==> src/rtl/ahb_arb_pkg.sv <==
// Shared state encodings, default burst length and sizing helper for the AHB request arbiter.
package ahb_arb_pkg;

  typedef enum logic [1:0] {
    S_IDLE   = 2'b00,
    S_ISSUE  = 2'b01,
    S_ACTIVE = 2'b10,
    S_DONE   = 2'b11
  } arb_state_t;

  localparam int DEFAULT_BEATS = 4;

  // Index width that stays legal for a single requester.
  function automatic int idx_width(input int n);
    return (n > 1) ? $clog2(n) : 1;
  endfunction

endpackage

==> src/rtl/ahb_req_arbiter_rr_picker.sv <==
// Combinational round-robin picker: first requester at or after ptr wins.
// Output is a one-hot grant plus its binary index; all-zero grant when nothing requests.
module rr_picker
  import ahb_arb_pkg::*;
#(
  parameter int NUM_REQ = 2,
  parameter int IW      = idx_width(NUM_REQ)
) (
  input  logic [NUM_REQ-1:0] req,
  input  logic [IW-1:0]      ptr,
  output logic [NUM_REQ-1:0] gnt,
  output logic [IW-1:0]      idx
);

  always_comb begin
    int          cand_i;
    logic [IW-1:0] cand;
    logic        found;
    gnt    = '0;
    idx    = '0;
    found  = 1'b0;
    cand_i = 0;
    cand   = '0;
    for (int off = 0; off < NUM_REQ; off++) begin
      cand_i = int'(ptr) + off;
      if (cand_i >= NUM_REQ) cand_i = cand_i - NUM_REQ;
      cand = IW'(cand_i);
      if (!found && req[cand]) begin
        found     = 1'b1;
        gnt[cand] = 1'b1;
        idx       = cand;
      end
    end
  end

endmodule

==> src/rtl/ahb_req_arbiter.sv <==
// Round-robin arbiter multiplexing NUM_REQ requesters onto one AHB master port.
// Master request issues 1 cycle after a request is sampled in IDLE; beats are forwarded combinationally.
module ahb_req_arbiter
  import ahb_arb_pkg::*;
#(
  parameter int NUM_REQ    = 2,
  parameter int ADDR_WIDTH = 32,
  parameter int DATA_WIDTH = 32,
  parameter int BEATS      = DEFAULT_BEATS
) (
  input  logic                          i_clk,
  input  logic                          i_reset,
  input  logic [NUM_REQ-1:0]            i_rq_valid,
  input  logic [NUM_REQ-1:0]            i_rq_read,
  input  logic [NUM_REQ*ADDR_WIDTH-1:0] i_rq_addr,
  input  logic [NUM_REQ-1:0]            i_rq_wdata_valid,
  input  logic [NUM_REQ*DATA_WIDTH-1:0] i_rq_wdata,
  output logic [NUM_REQ-1:0]            o_rq_gnt,
  output logic [NUM_REQ-1:0]            o_rq_rdata_valid,
  output logic [DATA_WIDTH-1:0]         o_rq_rdata,
  output logic [NUM_REQ-1:0]            o_rq_done,
  output logic                          o_rq_err,
  output logic                          o_m_req_valid,
  output logic                          o_m_req_read,
  output logic [ADDR_WIDTH-1:0]         o_m_req_addr,
  output logic                          o_m_wdata_valid,
  output logic [DATA_WIDTH-1:0]         o_m_wdata,
  input  logic                          i_m_rddata_valid,
  input  logic [DATA_WIDTH-1:0]         i_m_rdata,
  input  logic                          i_m_busy,
  input  logic                          i_m_resp
);

  localparam int IW = idx_width(NUM_REQ);
  localparam int CW = $clog2(BEATS + 1);
  localparam logic [CW-1:0] BEATS_C = CW'(BEATS);

  arb_state_t state, state_nxt;

  logic [IW-1:0]         rr_ptr;
  logic [IW-1:0]         gnt_idx;
  logic [IW-1:0]         pick_idx;
  logic [NUM_REQ-1:0]    pick_gnt;
  logic                  pick_any;
  logic                  lat_read;
  logic [ADDR_WIDTH-1:0] lat_addr;
  logic [CW-1:0]         beat_cnt, cnt_nxt;
  logic                  err;
  logic                  busy_q;
  logic                  busy_seen;
  logic                  exit_act;

  logic [ADDR_WIDTH-1:0] rq_addr  [NUM_REQ];
  logic [DATA_WIDTH-1:0] rq_wdata [NUM_REQ];

  for (genvar g = 0; g < NUM_REQ; g++) begin : g_unpack
    assign rq_addr[g]  = i_rq_addr[g*ADDR_WIDTH +: ADDR_WIDTH];
    assign rq_wdata[g] = i_rq_wdata[g*DATA_WIDTH +: DATA_WIDTH];
  end

  rr_picker #(
    .NUM_REQ (NUM_REQ),
    .IW      (IW)
  ) u_picker (
    .req (i_rq_valid),
    .ptr (rr_ptr),
    .gnt (pick_gnt),
    .idx (pick_idx)
  );

  assign pick_any = |pick_gnt;

  always_ff @(posedge i_clk) begin
    if (i_reset) state <= S_IDLE;
    else         state <= state_nxt;
  end

  always_comb begin
    state_nxt        = state;
    o_rq_gnt         = '0;
    o_rq_rdata_valid = '0;
    o_rq_rdata       = '0;
    o_rq_done        = '0;
    o_rq_err         = 1'b0;
    o_m_req_valid    = 1'b0;
    o_m_req_read     = 1'b0;
    o_m_req_addr     = '0;
    o_m_wdata_valid  = 1'b0;
    o_m_wdata        = '0;
    cnt_nxt          = beat_cnt;
    exit_act         = 1'b0;
    case (state)
      S_IDLE: begin
        if (pick_any) state_nxt = S_ISSUE;
      end
      S_ISSUE: begin
        o_rq_gnt[gnt_idx] = 1'b1;
        o_m_req_valid     = 1'b1;
        o_m_req_read      = lat_read;
        o_m_req_addr      = lat_addr;
        state_nxt         = S_ACTIVE;
      end
      S_ACTIVE: begin
        o_rq_gnt[gnt_idx] = 1'b1;
        o_rq_rdata        = i_m_rdata;
        // Strobes beyond BEATS are swallowed so the master never sees an overlong burst.
        if (!lat_read && i_rq_wdata_valid[gnt_idx] && (beat_cnt < BEATS_C)) begin
          o_m_wdata_valid = 1'b1;
          o_m_wdata       = rq_wdata[gnt_idx];
          cnt_nxt         = beat_cnt + CW'(1);
        end
        if (lat_read && i_m_rddata_valid) begin
          o_rq_rdata_valid[gnt_idx] = 1'b1;
          if (beat_cnt < BEATS_C) cnt_nxt = beat_cnt + CW'(1);
        end
        if (busy_seen && busy_q && !i_m_busy) begin
          exit_act  = 1'b1;
          state_nxt = S_DONE;
        end
      end
      S_DONE: begin
        o_rq_gnt[gnt_idx]  = 1'b1;
        o_rq_done[gnt_idx] = 1'b1;
        o_rq_err           = err;
        state_nxt          = S_IDLE;
      end
      default: state_nxt = S_IDLE;
    endcase
    // Outputs are held quiet for the whole reset cycle, not just after the edge.
    if (i_reset) begin
      state_nxt        = S_IDLE;
      o_rq_gnt         = '0;
      o_rq_rdata_valid = '0;
      o_rq_rdata       = '0;
      o_rq_done        = '0;
      o_rq_err         = 1'b0;
      o_m_req_valid    = 1'b0;
      o_m_req_read     = 1'b0;
      o_m_req_addr     = '0;
      o_m_wdata_valid  = 1'b0;
      o_m_wdata        = '0;
      cnt_nxt          = '0;
      exit_act         = 1'b0;
    end
  end

  always_ff @(posedge i_clk) begin
    if (i_reset) begin
      rr_ptr    <= '0;
      gnt_idx   <= '0;
      lat_read  <= 1'b0;
      lat_addr  <= '0;
      beat_cnt  <= '0;
      err       <= 1'b0;
      busy_q    <= 1'b0;
      busy_seen <= 1'b0;
    end else begin
      busy_q <= i_m_busy;
      case (state)
        S_IDLE: begin
          if (pick_any) begin
            gnt_idx  <= pick_idx;
            lat_read <= i_rq_read[pick_idx];
            lat_addr <= rq_addr[pick_idx];
          end
        end
        S_ISSUE: begin
          beat_cnt  <= '0;
          err       <= 1'b0;
          busy_seen <= 1'b0;
        end
        S_ACTIVE: begin
          beat_cnt <= cnt_nxt;
          if (i_m_busy) busy_seen <= 1'b1;
          if (i_m_resp || (exit_act && (cnt_nxt != BEATS_C))) err <= 1'b1;
        end
        S_DONE: begin
          if (int'(gnt_idx) == NUM_REQ - 1) rr_ptr <= '0;
          else                              rr_ptr <= gnt_idx + IW'(1);
        end
        default: ;
      endcase
    end
  end

endmodule
==> config.mk <==
export PLATFORM = ihp-sg13g2
export DESIGN_NAME = ahb_req_arbiter
export DESIGN_NICKNAME = d
export VERILOG_FILES = /design/src/rtl/ahb_arb_pkg.sv /design/src/rtl/ahb_req_arbiter_rr_picker.sv /design/src/rtl/ahb_req_arbiter.sv
export SDC_FILE = /design/constraint.sdc
export NUM_CORES = 1
export LEC_CHECK = 0
export BUFFER_PORTS_ARGS = -buffer_cell sg13g2_buf_2
export CAP_MARGIN = 20
export CORE_MARGIN = 25
export CORE_UTILIZATION = 41
export DETAILED_ROUTE_END_ITERATION = 6
export PLACE_DENSITY = 0.73
export SETUP_SLACK_MARGIN = 0.5
export SKIP_CTS_REPAIR_TIMING = 1
export SYNTH_ARGS = -nofsm -noshare
export SYNTH_HDL_FRONTEND = slang
export SYNTH_SLANG_ARGS = --single-unit
==> constraint.sdc <==
create_clock -name i_clk -period 1.1 [get_ports i_clk]
set_input_delay 0.055 -clock i_clk [delete_from_list [all_inputs] [get_ports i_clk]]
set_output_delay 0.055 -clock i_clk [all_outputs]
set_load 0.05 [all_outputs]
==> results.toml, run 1 <==
[floorplanning]
tap-cell-count = 0
floorplan.core_area_um2 = 16800
placementRows = 34
num_io_pins = 277
start_util_pct = 42.2
dieArea_um2 = 32900
die_width_um = 181
die_y_um = 181

[sta]
slew_headroom_pct = 90.4
fin_worst_hold_slack_ps = 98.5
tightestPinTransition_ps = 240
worst_clock_skew_ps = 5.27
report.final.hold_viol_count = 0
maxSlewViolCount = 0
fin_tns_setup_ps = -4690
final.period_utilization_pct = 109
period_needed_ps = 1200
drv_fanout = 0
clock.fmax_mhz = 830
fin_ws_ps = -104
setup_repair_after_global_routing_missed_its_margin = "true"
timing.final.setup_violations = 97

[detailed_routing]
detailedRoute.firstPassIterationCount = 4
avgRoutedWirePerCell_um = 28.4
post-route-drc-count = 0
antenna_left = 0
drt_wl_total_um = 25900
vias_per_cell = 5.19
dr.first_iter.drc_count = 355
dr_total_vias = 4742

[critical_path]
setup.worst_path.end_class = "primary output"
rr_startpoint = "state[1]"
crit_required_ps = 1040
ff2ff_path_depth = 8
crit_type = "reg -> out"
regToRegEndpoint = "lat_addr[17]"
worst-endpoint-arrival_ps = 1150
crit_start = "gnt_idx"
r2r_setup_slack_ps = 20
critical_path_peak_fanout = 8
start_kind = "flip-flop"

[clock_tree]
clockBufferDepth = 2
numClockSinks = 43
clock_latency_ps = 230
tritoncts = "done"
cts_made_buffers = 9
cts_htree_levels = 3
cts.reportedPaths.clkPinSlew_ps = 50
clk_root_buffer_cell = "sg13g2_buf_4"

[yosys]
synthSimpleGateAreaFrac_pct = 45.8
synth_xor_area_share_pct = 0
synth.most_common_cell = "sg13g2_and2_1"
yosys_register_bits = 43
synth_comb_area_leader = "simple AND/OR/NAND/NOR gates"
synth_top_area_cell = "sg13g2_dfrbpq_1"
syn-mean-instance-area_um2 = 13.5
netlist_top_cells_count = "sg13g2_and2_1 (103), sg13g2_a21oi_1 (70), sg13g2_dfrbpq_1 (43)"
number_of_warning_messages_in_the_yosys_log = 1
cell_area_after_synthesis_um2 = 7090
synth-compound-area-share_pct = 10.4
yosys-top-cells-area = "sg13g2_dfrbpq_1 (30%), sg13g2_and2_1 (13%), sg13g2_nor3_2 (9.0%)"
synth_top_flop_cell = "sg13g2_dfrbpq_1"
synthMuxAreaShare_pct = 0.512
synth_instances = 526
yosysSeqAreaShare_pct = 29.7
post-synth-top-area-fraction_pct = 29.7
netlist-cell-type-count = 31

[min_path]
worst_hold_path.num_cells = 5
timing.hold.worst.class = "in -> reg"
holdCritStartpoint = "i_rq_addr[13]"
worstHoldEndpoint = "lat_addr[13]"

[power_and_ir_drop]
powerDensity_nw_per_um2 = 392
power_leakage_nw = 418
vdd.ir_drop.worst_mv = 4.77

[placed_design]
portBuffers = 276
final_weighted_congestion_in_routability_driven_placement = 0.614
place.detailed.hpwl_um = 21300

[layout]
num-nets-final = 1081
postLayoutCoreUtil_pct = 71.3
antenna_cells = 0
fraction_of_final_layout_cells_sized_beyond_drive_strength_1_pct = 61.2
layout_overhead_on_the_synthesized_area_pct = 68.8

[run_status]
status = "complete, but fails checks"
violations = "setup timing"

[global_route]
grt_max_degree = 9
grt.total_usage_pct = 9.42
grt_antenna_before_repair = 0
first_pass_grt_wire_length_um = 34700
grt_pass1_vias = 4700
grt_remaining_overflow = 0

[run]
maxCapViolations = 0
## flip-flops by register name, summed over array words and instances (netlist names)
name       cells
lat_addr      32
beat_cnt       3
state          2
busy_q         1
busy_seen      1
err            1
gnt_idx        1
lat_read       1
rr_ptr         1
## metrics by stage
| step | total power, mW | std cells | setup slack [ps] | area [um^2] |
|---|---|---|---|---|
| finish | 4.69 | 913 | -104 | 12000 |
| global route | 4.93 | 913 | -186 | 12000 |
| CTS | 4.54 | 896 | -214 | 10700 |
| detailed placement | 3.85 | 882 | 48.7 | 10500 |
| global placement | 3.81 | 882 | 81.0 | 10500 |
| floorplan | 3.47 | 568 | 146 | 7960 |
## per-layer routing
metal,vias up,wire [um],GRT usage (%),share of wire (%)
Metal2,2146,15400,25.8,59
Metal3,117,9930,13.3,38
Metal1,2479,-,-,-
Metal5,-,0,0,0
Metal4,0,628,0,2.4
## placed cells by master (no fill, tap or decap), types with 4 or more instances in the layout
cell / n
sg13g2_buf_2: 191
sg13g2_buf_4: 99
sg13g2_and2_2: 70
sg13g2_nor2_2: 68
sg13g2_a21oi_1: 68
sg13g2_nor3_2: 61
sg13g2_buf_8: 57
sg13g2_buf_1: 44
sg13g2_tiehi: 43
sg13g2_inv_1: 41
sg13g2_dfrbpq_1: 41
sg13g2_and2_1: 33
sg13g2_and3_1: 33
sg13g2_nor3_1: 11
sg13g2_nor2_1: 5
sg13g2_nand3_1: 5
sg13g2_o21ai_1: 5
sg13g2_nand2b_1: 4
## how the worst max path moves through the flow
stage / endpoint / slack (ps)
floorplan: o_m_wdata[10] / 150
global placement: o_m_wdata[10] / 80
detailed placement: o_m_wdata[5] / 50
CTS: o_m_wdata[5] / -210
global route: o_m_wdata[25] / -190
finish: o_m_wdata[25] / -100
## where the power goes
group          internal, mW  switching [mW]
registers              2.33          0.0728
clock network         0.315           0.373
logic                 0.798           0.807
total                  3.44            1.25
## final cells by class
cell class,count,area (um^2)
tie,43,312
multi-input combinational,393,4460
sequential,43,2110
clock inverter,5,27.2
fill,830,4810
clock buffer,9,131
timing repair buffer,383,4720
inverter,37,203
## worst max-delay path: stages (launching register included)
cell and delay (ps):
sg13g2_dfrbpq_2 200, sg13g2_buf_8 80, sg13g2_inv_2 40, sg13g2_buf_4 110
sg13g2_buf_1 150, sg13g2_a21oi_1 130, sg13g2_nor2_2 100, sg13g2_buf_8 110
## cells by family (layout without fill, tap and decap cells)
logic type | Yosys count | after routing
AND/OR/NAND/NOR | 311 | 311
other | 1 | 43
AO/OA/AOI/OAI | 80 | 80
buffers and inverters | 89 | 434
flip-flops | 43 | 43
multiplexers | 2 | 2
Power figures use the tool's default switching activity.
==> run 2: changes to the inputs <==
--- a/config.mk
+++ b/config.mk
@@ -10,8 +10,9 @@
 export CORE_MARGIN = 25
 export CORE_UTILIZATION = 41
 export DETAILED_ROUTE_END_ITERATION = 6
+export HOLD_SLACK_MARGIN = 0.02
 export PLACE_DENSITY = 0.73
-export SETUP_SLACK_MARGIN = 0.5
+export SETUP_SLACK_MARGIN = 0.2
 export SKIP_CTS_REPAIR_TIMING = 1
 export SYNTH_ARGS = -nofsm -noshare
 export SYNTH_HDL_FRONTEND = slang
==> run 2 against run 1 <==
Clock skew is 2.5 ps lower. Largest power group unchanged. Design area rose by 6.3%. Core utilization rose by 4.5 points. The flow still finishes with violations (setup timing). Via count is 4.0% higher.
==> results.toml, run 2 (synthesis results as in run 1) <==
[clock_tree]
clockBufferDepth = 2
tritoncts = "done"
cts_htree_levels = 3
clock_latency_ps = 230
clk_root_buffer_cell = "sg13g2_buf_4"
cts_made_buffers = 9
cts.reportedPaths.clkPinSlew_ps = 40
numClockSinks = 43

[critical_path]
crit_type = "reg -> out"
critical_path_peak_fanout = 7
crit_required_ps = 1040
worst-endpoint-arrival_ps = 1220
setup.worst_path.end_class = "primary output"
start_kind = "flip-flop"

[run_status]
violations = "setup timing"
status = "complete, but fails checks"

[global_route]
grt_max_degree = 9
grt_use_metal4_pct = 0
grt.metal2_usage_pct = 19.4
first_pass_grt_wire_length_um = 34000
gr-max-usage-layer = "Metal2"
use_metal3_pct = 17.4
grt_pass1_vias = 4756
grt_antenna_before_repair = 0
grt_remaining_overflow = 0
grt.total_usage_pct = 9.18

[detailed_routing]
vias_per_cell = 5.34
dr_total_vias = 4932
detailedRoute.firstPassIterationCount = 4
drt_wl_total_um = 27700
antenna_left = 0
avgRoutedWirePerCell_um = 30.0
dr.first_iter.drc_count = 230
post-route-drc-count = 0

[sta]
setup_repair_after_global_routing_missed_its_margin = "true"
worst_clock_skew_ps = 2.77
fin_tns_setup_ps = -7790
period_needed_ps = 1280
final.period_utilization_pct = 116
report.final.hold_viol_count = 0
tightestPinTransition_ps = 242
fin_ws_ps = -180
timing.final.setup_violations = 90
maxSlewViolCount = 0
fin_worst_hold_slack_ps = 94.0
slew_headroom_pct = 90.3
clock.fmax_mhz = 781
drv_fanout = 0

[floorplanning]
die_width_um = 181
tap-cell-count = 0
die_y_um = 181
num_io_pins = 277
start_util_pct = 42.2
dieArea_um2 = 32900
floorplan.core_area_um2 = 16800
placementRows = 34

[layout]
top_library_cells_by_usage_in_the_layout_fill_and_taps_aside = "sg13g2_buf_2 (190), sg13g2_buf_8 (128), sg13g2_and2_1 (84), sg13g2_a21oi_1 (69)"
fin_cells = 924
mostFrequentLayoutCell = "sg13g2_buf_2"
fraction_of_final_layout_cells_sized_beyond_drive_strength_1_pct = 50.8
biggestRegsByFlops = "lat_addr x32, beat_cnt x3, state x2"
largest_register_ffs = 32
layout_overhead_on_the_synthesized_area_pct = 79.5
largest_register = "lat_addr"
post-route-cell-area_um2 = 12700
antenna_cells = 0
num-nets-final = 1092
postLayoutCoreUtil_pct = 75.8

[placed_design]
dp_cells = 880
place_area_um2 = 9980
final_weighted_congestion_in_routability_driven_placement = 0.647
dp_worst_setup_slack_ps = -26.4
portBuffers = 276
place.detailed.hpwl_um = 20700

[power_and_ir_drop]
power_leakage_nw = 423
powerDensity_nw_per_um2 = 375
vdd.ir_drop.worst_mv = 5.94
p_total_mw = 4.77

[run]
maxCapViolations = 0

[min_path]
timing.hold.worst.class = "in -> reg"
[run 2: final timing paths]
path / start / to / slack (ps) / cells past startpoint
max: state[0] / o_m_wdata[1] / -180 / 7
max reg2reg: state[1] / lat_addr[9] / 50 / 8
min: i_rq_addr[0] / lat_addr[0] / 90 / 5
min reg2reg: lat_addr[0] / lat_addr[0] / 310 / 2
[run 2: final cells by class]
cell class,count,area (um^2)
Clock buffer,9,131
Timing Repair Buffer,394,5690
Tie cell,43,312
Multi-Input combinational cell,393,4240
Clock inverter,5,27.2
Sequential cell,43,2110
Inverter,37,210
Fill cell,677,4060
[run 2: worst max-delay path: stages, from the launching register on]
cell             delay (ps)
sg13g2_dfrbpq_2         200
sg13g2_nand2b_2         140
sg13g2_nor2_2           100
sg13g2_nand3_1          120
sg13g2_buf_8            130
sg13g2_buf_4            100
sg13g2_nor2_2            90
sg13g2_buf_8            120
[run 2: where the power goes]
part / total [mW] / switching, mW / internal [mW]
Clock: 0.670 / 0.356 / 0.314
Sequential: 2.39 / 0.0577 / 2.33
Combinational: 1.72 / 0.840 / 0.876
[run 2: metal layers]
layer | vias up | share of wire, % | wire length, um
Metal1 | 2500 | - | -
Metal2 | 2307 | 47 | 13100
Metal3 | 125 | 50 | 13700
Metal4 | 0 | 2.9 | 807
Metal5 | - | 0 | 0
==> run 3: changes to the inputs <==
--- a/config.mk
+++ b/config.mk
@@ -12,8 +12,10 @@
 export DETAILED_ROUTE_END_ITERATION = 6
 export HOLD_SLACK_MARGIN = 0.02
 export PLACE_DENSITY = 0.73
+export RECOVER_POWER = 50
 export SETUP_SLACK_MARGIN = 0.2
 export SKIP_CTS_REPAIR_TIMING = 1
+export SKIP_LAST_GASP = 1
 export SYNTH_ARGS = -nofsm -noshare
 export SYNTH_HDL_FRONTEND = slang
 export SYNTH_SLANG_ARGS = --single-unit
==> run 3 against run 2 <==
Critical path type unchanged. Design area down 0.68%. First-iteration DRC count up 20%. Power about the same. Cell count unchanged. Non-clock buffer count unchanged. The flow still finishes with violations (setup timing). Highest routed layer is now Metal5. Die area unchanged.
==> results.toml, run 3 (synthesis results as in run 1) <==
[clock_tree]
cts.reportedPaths.clkPinSlew_ps = 50
tritoncts = "done"
cts_htree_levels = 3
numClockSinks = 43
clockBufferDepth = 2
clk_root_buffer_cell = "sg13g2_buf_4"
clock_latency_ps = 230
cts_made_buffers = 9

[floorplanning]
placementRows = 34
num_io_pins = 277
start_util_pct = 42.2
die_width_um = 181
die_y_um = 181
floorplan.core_area_um2 = 16800
dieArea_um2 = 32900
tap-cell-count = 0

[placed_design]
place_area_um2 = 9980
portBuffers = 276
final_weighted_congestion_in_routability_driven_placement = 0.647
place.detailed.hpwl_um = 20700

[global_route]
first_pass_grt_wire_length_um = 34000
grt_antenna_before_repair = 0
grt_pass1_vias = 4756
grt.total_usage_pct = 9.18
grt_remaining_overflow = 0
grt_max_degree = 9

[sta]
slew_headroom_pct = 90.4
report.final.hold_viol_count = 0
worst_clock_skew_ps = 4.33
drv_fanout = 0
clock.fmax_mhz = 787
timing.final.setup_violations = 90
fin_ws_ps = -171
maxSlewViolCount = 0
setup_repair_after_global_routing_missed_its_margin = "true"
fin_worst_hold_slack_ps = 89.2
fin_tns_setup_ps = -7970
tightestPinTransition_ps = 242
final.period_utilization_pct = 116
period_needed_ps = 1270

[layout]
total_area_of_sequential_cells_um2 = 2110
top_library_cells_by_usage_in_the_layout_fill_and_taps_aside = "sg13g2_buf_2 (190), sg13g2_buf_8 (123), sg13g2_and2_1 (84), sg13g2_a21oi_1 (70), sg13g2_buf_1 (62)"
num-nets-final = 1092
antenna_cells = 0
multi_input_comb_area_um2 = 4210
postLayoutCoreUtil_pct = 75.3
post-route-cell-area_um2 = 12600
nFillCells = 682
biggestRegsByFlops = "lat_addr x32, beat_cnt x3, state x2"
largest_register_ffs = 32
mostFrequentLayoutCell = "sg13g2_buf_2"
fraction_of_final_layout_cells_sized_beyond_drive_strength_1_pct = 50.1
largest_register = "lat_addr"
layout_overhead_on_the_synthesized_area_pct = 78.3

[critical_path]
crit_required_ps = 1040
worst_path_largest_cell_delay_ps = 200
critical-path-slowest-cell = "sg13g2_dfrbpq_2"
start_kind = "flip-flop"
critical_path_peak_fanout = 7
worst-endpoint-arrival_ps = 1220
timing.critical_path.buf_inv = 3
cp_top_family = "simple AND/OR/NAND/NOR gates"
crit_type = "reg -> out"
worstPathCellList = "nand2b_2, nor2_2, nand3_1, buf_8, buf_2, nor2_2, buf_8"
setup.worst_path.end_class = "primary output"

[power_and_ir_drop]
p_total_mw = 4.77
power_leakage_nw = 426
powerDensity_nw_per_um2 = 378
vdd.ir_drop.worst_mv = 5.34

[detailed_routing]
dr_total_vias = 4931
dr.first_iter.drc_count = 277
antenna_left = 0
post-route-drc-count = 0
drt_wl_total_um = 28000
avgRoutedWirePerCell_um = 30.3
vias_per_cell = 5.34
detailedRoute.firstPassIterationCount = 4

[run_status]
violations = "setup timing"
status = "complete, but fails checks"

[min_path]
timing.hold.worst.class = "in -> reg"

[run]
maxCapViolations = 0
run 3: cell count changes in the layout (fill, tap and decap cells not counted):
cell / before / now
sg13g2_buf_4: 15 / 18
sg13g2_a21oi_2: 1 / 0
sg13g2_buf_8: 128 / 123
sg13g2_nor3_1: 12 / 15
sg13g2_a21oi_1: 69 / 70
sg13g2_nor3_2: 60 / 57
sg13g2_buf_1: 60 / 62
run 3: through the flow:
| stage | worst slack [ps] | std cells |
|---|---|---|
| 6_report | -171 | 924 |
| 5_1_grt | -254 | 924 |
| 4_1_cts | -294 | 894 |
| 3_5_place_dp | -26.4 | 880 |
| 3_3_place_gp | 48.9 | 880 |
| 2_1_floorplan | 94.3 | 568 |
run 3: worst min-delay path, cell delays in order:
cell	delay (ps)
sg13g2_buf_2	60
sg13g2_inv_1	30
sg13g2_a21oi_1	40
sg13g2_nor3_2	70
sg13g2_nor3_1	40
run 3: worst paths after layout:
| kind | from | endpoint | slack [ps] | depth (start not counted) |
|---|---|---|---|---|
| hold reg to reg | lat_addr[0] | lat_addr[0] | 310 | 2 |
| setup / recovery | state[0] | o_m_wdata[27] | -170 | 7 |
| hold / removal | i_rq_addr[1] | lat_addr[1] | 90 | 5 |
| setup reg to reg | state[1] | lat_addr[9] | 40 | 8 |
run 3: power by group:
group / switching (mW) / internal [mW]
clock network: 0.363 / 0.314
logic: 0.840 / 0.867
registers: 0.0580 / 2.33
run 3: final cells by class:
type | count | area share (%)
Clock buffer | 9 | 1.03
Clock inverter | 5 | 0.215
Timing Repair Buffer | 394 | 44.6
Multi-Input combinational cell | 393 | 33.3
Sequential cell | 43 | 16.7
Tie cell | 43 | 2.47
Inverter | 37 | 1.67
run 3: metal layers:
metal / vias up / GRT usage [%] / wire length [um]
Metal1: 2500 / - / -
Metal2: 2301 / 19.4 / 13500
Metal3: 128 / 17.4 / 13800
Metal4: 2 / 0 / 648
Metal5: - / 0 / 11
